`src/rtl/img_sequencer_pkg.sv`:
```
// Shared types and helpers for the image capture/readout sequencer.
package img_sequencer_pkg;

  typedef enum logic [2:0] {
    Idle,
    CapIssue,
    CapWait,
    RdIssue,
    RdWait
  } seq_state_t;

  typedef enum logic [1:0] {
    ImgSeq_Err_None      = 2'd0,
    ImgSeq_Err_NoImage   = 2'd1,
    ImgSeq_Err_WordCount = 2'd2,
    ImgSeq_Err_Timeout   = 2'd3
  } seq_err_t;

  // Bits needed to hold the value n itself (counters that load n and count down to 0).
  function automatic int RegWidth(input int n);
    return $clog2(n + 1);
  endfunction

endpackage

```
`src/rtl/img_sequencer_if.sv`:
```
// Host request, controller command and status signals of the image sequencer.
interface img_sequencer_if
  import img_sequencer_pkg::*;
#(
  parameter int ImgWordCount = 4096 * 4096
);
  localparam int WcWidth = RegWidth(ImgWordCount);

  logic               req_capture;
  logic               req_readout;
  logic               req_skipCount;
  logic               req_thumb;
  logic               ic_capture;
  logic               ic_readout;
  logic               ic_ramBlock;
  logic               ic_skipCount;
  logic               ic_thumb;
  logic               ic_captureDone;
  logic [WcWidth-1:0] ic_captureWordCount;
  logic               ic_readoutXfer;
  logic               stat_busy;
  logic [1:0]         stat_valid;
  logic               stat_newest;
  logic               stat_captureOk;
  logic               stat_readoutDone;
  logic [1:0]         stat_err;

  modport master (
    input  req_capture, req_readout, req_skipCount, req_thumb,
    input  ic_captureDone, ic_captureWordCount, ic_readoutXfer,
    output ic_capture, ic_readout, ic_ramBlock, ic_skipCount, ic_thumb,
    output stat_busy, stat_valid, stat_newest, stat_captureOk, stat_readoutDone, stat_err
  );

  modport slave (
    output req_capture, req_readout, req_skipCount, req_thumb,
    output ic_captureDone, ic_captureWordCount, ic_readoutXfer,
    input  ic_capture, ic_readout, ic_ramBlock, ic_skipCount, ic_thumb,
    input  stat_busy, stat_valid, stat_newest, stat_captureOk, stat_readoutDone, stat_err
  );

endinterface

```
`src/rtl/img_sequencer_watchdog.sv`:
```
// Stall watchdog: reloads on clr, counts down while enabled, flags expiry at zero.
module img_sequencer_watchdog
  import img_sequencer_pkg::*;
#(
  parameter int TimeoutCycles = 48_000_000
) (
  input  logic clk,
  input  logic rst_,
  input  logic i_clr,
  input  logic i_en,
  output logic o_expired
);
  localparam int Width = RegWidth(TimeoutCycles);
  // Loading one less makes expiry land on the TimeoutCycles-th enabled cycle.
  localparam logic [Width-1:0] LoadValue = Width'(TimeoutCycles - 1);

  logic [Width-1:0] r_count;

  always_ff @(posedge clk) begin
    if (!rst_) begin
      r_count <= '0;
    end else if (i_clr) begin
      r_count <= LoadValue;
    end else if (i_en && (r_count != '0)) begin
      r_count <= r_count - 1'b1;
    end
  end

  assign o_expired = (r_count == '0);

endmodule

```
`src/rtl/img_sequencer.sv`:
```
// Serialises host capture/readout requests onto the controller command port with double-buffered RAM blocks.
module img_sequencer
  import img_sequencer_pkg::*;
#(
  parameter int ImgWordCount  = 4096 * 4096,
  parameter int TimeoutCycles = 48_000_000
) (
  input logic             clk,
  input logic             rst_,
  img_sequencer_if.master bus
);
  localparam int WcWidth = RegWidth(ImgWordCount);
  localparam logic [WcWidth-1:0] WordTarget = WcWidth'(ImgWordCount);

  seq_state_t       r_state, w_nextState;
  seq_err_t         r_err;
  logic             r_pendCap, r_pendRd, r_doneSample;
  logic             r_icCapture, r_icReadout;
  logic             r_ramBlock, r_skipCount, r_thumb, r_busy, r_newest;
  logic [1:0]       r_valid;
  logic             r_captureOk, r_readoutDone;
  logic [WcWidth-1:0] r_rdCount;
  logic             w_doneEdge, w_grantRd, w_grantCap, w_noImage;
  logic             w_issueCap, w_issueRd, w_capFinish, w_rdFinish, w_timeout;
  logic             w_wdClr, w_wdEn, w_wdExpired;

  assign w_doneEdge = bus.ic_captureDone ^ r_doneSample;

  img_sequencer_watchdog #(.TimeoutCycles(TimeoutCycles)) u_watchdog (
    .clk       (clk),
    .rst_      (rst_),
    .i_clr     (w_wdClr),
    .i_en      (w_wdEn),
    .o_expired (w_wdExpired)
  );

  always_ff @(posedge clk) begin
    if (!rst_) begin
      r_state   <= Idle;
      r_pendCap <= 1'b0;
      r_pendRd  <= 1'b0;
    end else begin
      r_state   <= w_nextState;
      r_pendCap <= w_grantCap ? 1'b0 : (r_pendCap | bus.req_capture);
      r_pendRd  <= w_grantRd  ? 1'b0 : (r_pendRd  | bus.req_readout);
    end
  end

  always_comb begin
    w_nextState = r_state;
    w_grantRd   = 1'b0;
    w_grantCap  = 1'b0;
    w_noImage   = 1'b0;
    w_issueCap  = 1'b0;
    w_issueRd   = 1'b0;
    w_capFinish = 1'b0;
    w_rdFinish  = 1'b0;
    w_timeout   = 1'b0;
    w_wdClr     = 1'b0;
    w_wdEn      = 1'b0;
    unique case (r_state)
      Idle: begin
        // Readout wins a tie so the newest image is read before it can be overwritten.
        if (r_pendRd) begin
          w_grantRd = 1'b1;
          if (r_valid == 2'b00) w_noImage = 1'b1;
          else                  w_nextState = RdIssue;
        end else if (r_pendCap) begin
          w_grantCap  = 1'b1;
          w_nextState = CapIssue;
        end
      end
      CapIssue: begin
        w_issueCap  = 1'b1;
        w_wdClr     = 1'b1;
        w_nextState = CapWait;
      end
      CapWait: begin
        w_wdEn = 1'b1;
        if (w_doneEdge) begin
          w_capFinish = 1'b1;
          w_nextState = Idle;
        end else if (w_wdExpired) begin
          w_timeout   = 1'b1;
          w_nextState = Idle;
        end
      end
      RdIssue: begin
        w_issueRd   = 1'b1;
        w_wdClr     = 1'b1;
        w_nextState = RdWait;
      end
      RdWait: begin
        w_wdEn = 1'b1;
        if (bus.ic_readoutXfer) begin
          w_wdClr = 1'b1;
          if (r_rdCount == WcWidth'(1)) begin
            w_rdFinish  = 1'b1;
            w_nextState = Idle;
          end
        end else if (w_wdExpired) begin
          w_timeout   = 1'b1;
          w_nextState = Idle;
        end
      end
      default: w_nextState = Idle;
    endcase
  end

  always_ff @(posedge clk) begin
    if (!rst_) begin
      r_ramBlock    <= 1'b0;
      r_skipCount   <= 1'b0;
      r_thumb       <= 1'b0;
      r_busy        <= 1'b0;
      r_valid       <= 2'b00;
      r_newest      <= 1'b0;
      r_captureOk   <= 1'b0;
      r_readoutDone <= 1'b0;
      r_err         <= ImgSeq_Err_None;
      r_rdCount     <= '0;
    end else begin
      r_captureOk   <= 1'b0;
      r_readoutDone <= 1'b0;
      if (w_grantRd || w_grantCap) r_err <= w_noImage ? ImgSeq_Err_NoImage : ImgSeq_Err_None;
      if (w_grantRd && !w_noImage) begin
        r_ramBlock <= r_newest;
        r_thumb    <= bus.req_thumb;
        r_busy     <= 1'b1;
      end
      // The target block is invalidated up front: a failed capture must never leave a stale image marked valid.
      if (w_grantCap) begin
        r_ramBlock          <= ~r_newest;
        r_skipCount         <= bus.req_skipCount;
        r_valid[~r_newest]  <= 1'b0;
        r_busy              <= 1'b1;
      end
      if (w_issueRd) begin
        r_rdCount <= WordTarget;
      end else if ((r_state == RdWait) && bus.ic_readoutXfer && (r_rdCount != '0)) begin
        r_rdCount <= r_rdCount - 1'b1;
      end
      if (w_capFinish) begin
        r_busy <= 1'b0;
        if (bus.ic_captureWordCount == WordTarget) begin
          r_valid[r_ramBlock] <= 1'b1;
          r_newest            <= r_ramBlock;
          r_captureOk         <= 1'b1;
        end else begin
          r_err <= ImgSeq_Err_WordCount;
        end
      end
      if (w_rdFinish) begin
        r_busy        <= 1'b0;
        r_readoutDone <= 1'b1;
      end
      if (w_timeout) begin
        r_busy <= 1'b0;
        r_err  <= ImgSeq_Err_Timeout;
      end
    end
  end

  // Command toggles and the done sampler deliberately ignore reset so reset never fakes a command or a completion.
  always_ff @(posedge clk) begin
    r_doneSample <= bus.ic_captureDone;
    if (rst_ && w_issueCap) r_icCapture <= ~r_icCapture;
    if (rst_ && w_issueRd)  r_icReadout <= ~r_icReadout;
  end

  assign bus.ic_capture       = r_icCapture;
  assign bus.ic_readout       = r_icReadout;
  assign bus.ic_ramBlock      = r_ramBlock;
  assign bus.ic_skipCount     = r_skipCount;
  assign bus.ic_thumb         = r_thumb;
  assign bus.stat_busy        = r_busy;
  assign bus.stat_valid       = r_valid;
  assign bus.stat_newest      = r_newest;
  assign bus.stat_captureOk   = r_captureOk;
  assign bus.stat_readoutDone = r_readoutDone;
  assign bus.stat_err         = r_err;

endmodule
```
`src/flat_wrapper.sv`:
```
// flat-port wrapper written by rule: the top's interface ports become plain ports
module img_sequencer_flat import img_sequencer_pkg::*;
#(
  parameter int ImgWordCount  = 4096 * 4096,
  parameter int TimeoutCycles = 48_000_000
)
  (clk, rst_, bus_req_capture, bus_req_readout, bus_req_skipCount, bus_req_thumb, bus_ic_captureDone, bus_ic_captureWordCount, bus_ic_readoutXfer, bus_ic_capture, bus_ic_readout, bus_ic_ramBlock, bus_ic_skipCount, bus_ic_thumb, bus_stat_busy, bus_stat_valid, bus_stat_newest, bus_stat_captureOk, bus_stat_readoutDone, bus_stat_err);
  img_sequencer_if #(.ImgWordCount(ImgWordCount)) bus_i ();
  input logic clk;
  input logic rst_;
  input wire logic [$bits(bus_i.req_capture)-1:0] bus_req_capture;
  input wire logic [$bits(bus_i.req_readout)-1:0] bus_req_readout;
  input wire logic [$bits(bus_i.req_skipCount)-1:0] bus_req_skipCount;
  input wire logic [$bits(bus_i.req_thumb)-1:0] bus_req_thumb;
  input wire logic [$bits(bus_i.ic_captureDone)-1:0] bus_ic_captureDone;
  input wire logic [$bits(bus_i.ic_captureWordCount)-1:0] bus_ic_captureWordCount;
  input wire logic [$bits(bus_i.ic_readoutXfer)-1:0] bus_ic_readoutXfer;
  output wire logic [$bits(bus_i.ic_capture)-1:0] bus_ic_capture;
  output wire logic [$bits(bus_i.ic_readout)-1:0] bus_ic_readout;
  output wire logic [$bits(bus_i.ic_ramBlock)-1:0] bus_ic_ramBlock;
  output wire logic [$bits(bus_i.ic_skipCount)-1:0] bus_ic_skipCount;
  output wire logic [$bits(bus_i.ic_thumb)-1:0] bus_ic_thumb;
  output wire logic [$bits(bus_i.stat_busy)-1:0] bus_stat_busy;
  output wire logic [$bits(bus_i.stat_valid)-1:0] bus_stat_valid;
  output wire logic [$bits(bus_i.stat_newest)-1:0] bus_stat_newest;
  output wire logic [$bits(bus_i.stat_captureOk)-1:0] bus_stat_captureOk;
  output wire logic [$bits(bus_i.stat_readoutDone)-1:0] bus_stat_readoutDone;
  output wire logic [$bits(bus_i.stat_err)-1:0] bus_stat_err;
  assign bus_i.req_capture = bus_req_capture;
  assign bus_i.req_readout = bus_req_readout;
  assign bus_i.req_skipCount = bus_req_skipCount;
  assign bus_i.req_thumb = bus_req_thumb;
  assign bus_i.ic_captureDone = bus_ic_captureDone;
  assign bus_i.ic_captureWordCount = bus_ic_captureWordCount;
  assign bus_i.ic_readoutXfer = bus_ic_readoutXfer;
  assign bus_ic_capture = bus_i.ic_capture;
  assign bus_ic_readout = bus_i.ic_readout;
  assign bus_ic_ramBlock = bus_i.ic_ramBlock;
  assign bus_ic_skipCount = bus_i.ic_skipCount;
  assign bus_ic_thumb = bus_i.ic_thumb;
  assign bus_stat_busy = bus_i.stat_busy;
  assign bus_stat_valid = bus_i.stat_valid;
  assign bus_stat_newest = bus_i.stat_newest;
  assign bus_stat_captureOk = bus_i.stat_captureOk;
  assign bus_stat_readoutDone = bus_i.stat_readoutDone;
  assign bus_stat_err = bus_i.stat_err;
  img_sequencer #(.ImgWordCount(ImgWordCount), .TimeoutCycles(TimeoutCycles)) u_core (.clk(clk), .rst_(rst_), .bus(bus_i));
endmodule
```
`config.mk`:
```
export PLATFORM = ihp-sg13g2
export DESIGN_NAME = img_sequencer_flat
export DESIGN_NICKNAME = d
export VERILOG_FILES = /design/src/rtl/img_sequencer_pkg.sv /design/src/rtl/img_sequencer_if.sv /design/src/rtl/img_sequencer_watchdog.sv /design/src/rtl/img_sequencer.sv /design/src/flat_wrapper.sv
export SDC_FILE = /design/constraint.sdc
export NUM_CORES = 1
export LEC_CHECK = 0
export ABC_AREA = 0
export BUFFER_PORTS_ARGS = -buffer_cell sg13g2_buf_2
export CAP_MARGIN = 0
export CORE_MARGIN = 22
export CORE_UTILIZATION = 47
export DETAILED_ROUTE_END_ITERATION = 10
export PLACE_DENSITY = 0.78
export SLEW_MARGIN = 20
export SYNTH_ARGS = -nofsm -noshare
export SYNTH_HDL_FRONTEND = slang
export SYNTH_SLANG_ARGS = --single-unit
```
`constraint.sdc`:
```
create_clock -name clk -period 2.4 [get_ports clk]
set_input_delay 0.48 -clock clk [delete_from_list [all_inputs] [get_ports clk]]
set_output_delay 0.48 -clock clk [all_outputs]
set_load 0.01 [all_outputs]
```
Word-level counts from Yosys, hierarchy flattened
Index checks and enable logic that the tools add are counted.
{"block": "totals", "register_bits": 70}
{"block": "op_classes", "eq_ne": 9, "magnitude_cmp": 4, "muxes": 53, "addsub": 2, "n_bitwise": 10, "reduce_logical": 28}
{"cell": "2-to-1 mux 26 bit", "count": 2}
{"cell": "2-to-1 mux 25 bit", "count": 2}
{"cell": "2-to-1 mux 1 bit", "count": 29}
{"cell": "zero test 26 bit", "count": 1}
{"cell": "nonzero test 26 bit", "count": 1}
{"cell": "subtractor 26 x 1 -> 26 bit, second input constant", "count": 1}
{"cell": "equality test 25 x 1 -> 1 bit, second input constant", "count": 1}
{"cell": "equality test 25 bit, second input constant", "count": 1}
{"cell": "nonzero test 25 bit", "count": 1}
{"cell": "subtractor 25 x 1 -> 25 bit, second input constant", "count": 1}
{"cell": "2-to-1 mux 3 bit", "count": 7}
{"cell": "2-to-1 mux 2 bit", "count": 8}
{"cell": "one-hot mux 3 bit (5 select lines)", "count": 1}
{"cell": "OR reduction 2 bit", "count": 6}
{"cell": "logical AND 1 bit", "count": 8}
{"cell": "equality test 3 x 2 -> 1 bit, second input constant", "count": 2}
{"cell": "nonzero test 2 bit", "count": 3}
{"cell": "< comparator 1 x 2 -> 1 bit, second input constant", "count": 2}
{"cell": "inverter 1 bit", "count": 4}
{"cell": "one-hot mux 1 bit (2 select lines)", "count": 2}
{"cell": "AND reduction 2 bit", "count": 2}
{"cell": "OR reduction 4 bit", "count": 1}
{"cell": "equality test 3 x 1 -> 1 bit, second input constant", "count": 1}
{"cell": "equality test 3 bit, second input constant", "count": 1}
{"cell": "other kinds (15)", "count": 18}

Longest topological paths before layout
{"block": "depth", "word_depth": 12, "ltp_mapped": 8}

By module
Synthesis repeated with hierarchy kept, for this count alone.
{"block": "unflattened", "cells_unflattened": 432, "area_unflattened_um2": 6909.1}
{"module": "img_sequencer", "area_per_inst_um2": 4220.3, "cells_each": 265, "instances": 1}
{"module": "img_sequencer_watchdog", "area_per_inst_um2": 2688.9, "cells_each": 167, "instances": 1}

Worst setup path before layout
No wires, ideal clock.
{"block": "synth_timing", "path_type": "input port to flip-flop", "start": "in bus_ic_captureWordCount[0]", "end": "reg u_core.r_newest (netlist: u_core.bus.stat_newest)", "arrival_ps": 1190, "stages": 5, "setup_slack_ps": 1084, "path_cell_list": "nor4_1 -> nand4_1 -> nor4_1 -> nand2_1 -> a21oi_1"}
{"block": "synth_between", "elab_chain_cells": 2}
{"element": "from (decl)", "line": "flat_wrapper.sv:16", "text": "input wire logic [$bits(bus_i.ic_captureWordCount)-1:0] bus_ic_captureWordCount;"}
{"element": "equality test 25 bit", "line": "img_sequencer.sv:145", "text": "if (bus.ic_captureWordCount == WordTarget) begin"}
{"element": "AND reduction 2 bit (no source line)"}
{"element": "to (signal assigned)", "line": "img_sequencer.sv:147", "text": "r_newest <= r_ramBlock;"}
{"element": "to (decl)", "line": "img_sequencer.sv:19", "text": "logic r_ramBlock, r_skipCount, r_thumb, r_busy, r_newest;"}
No other way between the ends.
A chain may end at the register's enable or synchronous reset.

Worst setup path in the final report
{"block": "layout_timing", "start": "reg u_core.u_watchdog.r_count[18]", "end": "reg u_core.u_watchdog.r_count[22]"}
{"block": "layout_between", "elab_chain_cells": 3}
{"element": "from (decl)", "line": "img_sequencer_watchdog.sv:17", "text": "logic [Width-1:0] r_count;"}
{"element": "from (signal assigned)", "line": "img_sequencer_watchdog.sv:23", "text": "r_count <= LoadValue;"}
{"element": "from (signal assigned)", "line": "img_sequencer_watchdog.sv:25", "text": "r_count <= r_count - 1'b1;"}
{"element": "subtractor 26 x 1 -> 26 bit or nonzero test 26 bit (tied branches)", "line": "img_sequencer_watchdog.sv:25, img_sequencer_watchdog.sv:24"}
{"element": "2-to-1 mux 26 bit or logical AND 1 bit (tied branches)", "line": "img_sequencer_watchdog.sv:24", "text": "end else if (i_en && (r_count != '0)) begin"}
{"element": "2-to-1 mux 26 bit or nonzero test 2 bit (tied branches)"}
Parallel ways exist; a longest one is shown, timed or not. The select of a mux whose other input is x is not followed.

==> run summary <==
status - finished, violations left
failing checks - fanout limit
CP Launch Type - flop
first drt pass iteration count - 4
Post-CTS Setup Inserts - 0
max-fanout violation count - 1
Worst-Margin Slew - 485 ps
core area - 15700 um^2
sequential power share - 0.524
fin crit share - 0.741
H-tree depth - 4
Reg clk slew, reported paths - 30 ps
Num CTS Buffers - 17
Critical-path top delay cell - nand4_1
number of filler cells placed in the layout - 875
Cell variety after synth - 36
area fraction in compound gates after synthesis - 0.114
area leader, netlist - dfrbpq_1
post-cts resize count - 0
Clock power frac - 0.228
Clock Skew - 5.04 ps
Place WS - 710 ps
max-cap violations - 0
Final ANT Viol Nets - 0
Cell Rows - 33
DP Cell Count - 577
Clock Sink Count - 70
grt ovf - 0
P_sw - 1.04 mW
slowest cell delay on critical path - 490 ps
Die X - 170 um
PnR worst setup slack - 622 ps
DP HPWL - 10.9 mm
final slew viol count - 0
Internal Power - 2.67 mW
worst-case hold slack - 247 ps
# nets final - 629
share of the yosys chip area belonging to registers - 0.461
Die Height - 170 um
gpl congestion - 0.466
post-route setup TNS - 0 ps
footprint of the multi-input gates - 3620 um^2
final cell count without fillers - 604
top cell type's share of synthesized area - 0.461
worst skew pair latency - 330 ps
Critical Path Fanout Max - 6
fin crit period - 1780 ps
fmax - 562 MHz
Crit. End Element - flop
top-count cell post-synth - dfrbpq_1
flops & latches, synth - 70
DR vias/cell - 6.30
Comb pwr share - 0.247
IO Port Bufs - 45
Well Taps - 0
final setup vio count - 0
top cells by count, synth - dfrbpq_1 (70), a21oi_1 (45), nor2_1 (42), o21ai_1 (36), nor3_1 (29)
synthesized netlist cell count - 470
Simple-Gate Fraction of Synth Area - 0.332
PwrDens - 427 nW/um^2
die area - 28900 um^2
mux cell area share after synthesis - 0.0244
initial antenna violation count - 0
number of remaining DRC errors - 0
Max IR drop VDD - 6220 uV
FF/Latch Area - 3430 um^2
Slew Limit Headroom - 0.806
ys flop type - dfrbpq_1
Initial Utilization - 0.475
largest family of logic cells by synthesized area - simple AND/OR/NAND/NOR gates
post-synthesis cell area - 7440 um^2
Syn Area/Cell - 15.8 um^2
Worst Path Arrival - 1990 ps
Synth-to-Final Area Change - 16.4%
Final Hold Violating Endpoints - 0
Placed Area - 8220 um^2
unrepaired setup endpoints after global routing - no
first-pass GRT wire length - 22.7 mm
yosys warns - 1
sw frac - 0.280
xor/xnor cell area share of the yosys netlist - 0.0156
largest net degree at the start of global routing - 17
setup slack, reg-to-reg - 620 ps
Lkg Pwr - 477 nW
root buffer cell - buf_4
critical path type - flop to flop
post-route cell area - 8670 um^2
Overall Global Routing Usage - 0.0677
antenna diode count - 0
Synth area leaders - dfrbpq_1 (46%), a21oi_1 (5.5%), o21ai_1 (4.4%)
final wirelength - 14.1 mm
CTS tree - done
Max Buffers Root-to-Sink - 2
I/O pin cnt - 46
critical path, cell by cell - nor4_1, nand4_1, nor2_2, buf_1, or4_1, and3_1
First DRT Iteration DRCs - 246
Worst Hold Class - input pin to flop
average wire per standard cell - 23.4 um
fraction of layout cells with a size suffix above 1 - 0.132
vias in the first global route - 3762
WP data required - 2620 ps
Hold-fix buffers, CTS - 0
total number of vias - 3804
## worst max-delay path, delay by kind of cell, from the launching register on
family                 cells  cell delay, ps
buffers and inverters      1             170
flip-flops                 1             220
AND/OR/NAND/NOR            5            1270
## sequential cells by signal, indices dropped and copies added (netlist names), 2 cells and up
name,flops
u_core.bus.stat_err,2
u_core.bus.stat_valid,2
u_core.r_state,3
u_core.r_rdCount,25
u_core.u_watchdog.r_count,26
## metal layers
metal	track usage	vias to the layer above	routed length, um
Metal5	0	-	0
Metal4	0.00158	0	605
Metal3	0.0958	124	5490
Metal2	0.184	1743	8020
Metal1	-	1937	-
## power groups by stage
stage,Clock [mW],Combinational [mW],Sequential (mW)
2_1_floorplan,0,0.724,1.92
4_1_cts,0.870,0.902,1.94
5_1_grt,0.919,1.01,1.95
6_report,0.846,0.916,1.94
3_3_place_gp,0,0.871,1.94
3_5_place_dp,0,0.897,1.96
## worst paths after layout
path / from / endpoint / cells after the start
setup / recovery: u_core.u_watchdog.r_count[18]$_SDFFE_PN0P_ / u_core.u_watchdog.r_count[22]$_SDFFE_PN0P_ / 6
hold / removal: bus_ic_captureDone / u_core.r_doneSample$_DFF_P_ / 1
setup reg to reg: u_core.u_watchdog.r_count[18]$_SDFFE_PN0P_ / u_core.u_watchdog.r_count[22]$_SDFFE_PN0P_ / 6
hold reg to reg: u_core.bus.ic_capture$_DFFE_PP_ / u_core.bus.ic_capture$_DFFE_PP_ / 1
## cells by family (layout without fill, tap and decap cells)
| group | Yosys count | count (layout) |
|---|---|---|
| compound gates | 90 | 90 |
| xor+xnor | 8 | 8 |
| buf+inv | 47 | 112 |
| flops | 70 | 70 |
| mux | 10 | 10 |
| other cells | 1 | 70 |
| simple gates | 244 | 244 |
## through the flow
stage,utilization,total power [mW]
2_1_floorplan,-,2.64
3_3_place_gp,0.524,2.81
3_5_place_dp,0.524,2.85
4_1_cts,0.553,3.71
5_1_grt,0.553,3.88
6_report,0.553,3.70
## placed cells by master (no fill, tap or decap), types with 4 or more instances in the layout
cell type,Yosys,routed
tiehi,1,70
xor2_1,4,4
xnor2_1,4,4
nand4_1,11,11
o21ai_1,36,36
a21oi_1,45,45
and2_1,12,12
inv_1,19,29
nand2_1,19,19
nor2_1,42,42
nand3_1,16,16
dfrbpq_1,70,70
and4_1,9,9
mux2_1,10,10
or4_1,8,8
and3_1,6,6
nor4_1,24,24
nor3_1,29,29
buf_8,2,16
nand3b_1,7,7
nand2b_1,17,17
buf_2,7,45
nor2_2,4,4
buf_1,14,21
nor2b_1,4,4
nor4_2,8,8
or3_1,10,10
or2_1,13,13
## final cells by class
cell class | count | share of cell area
Clock buffer | 17 | 0.0452
Clock inverter | 10 | 0.00628
Inverter | 19 | 0.0119
Multi-Input combinational cell | 352 | 0.418
Sequential cell | 70 | 0.396
Tie cell | 70 | 0.0586
Timing Repair Buffer | 66 | 0.0647
No activity file was read; power rests on OpenSTA's default activity.
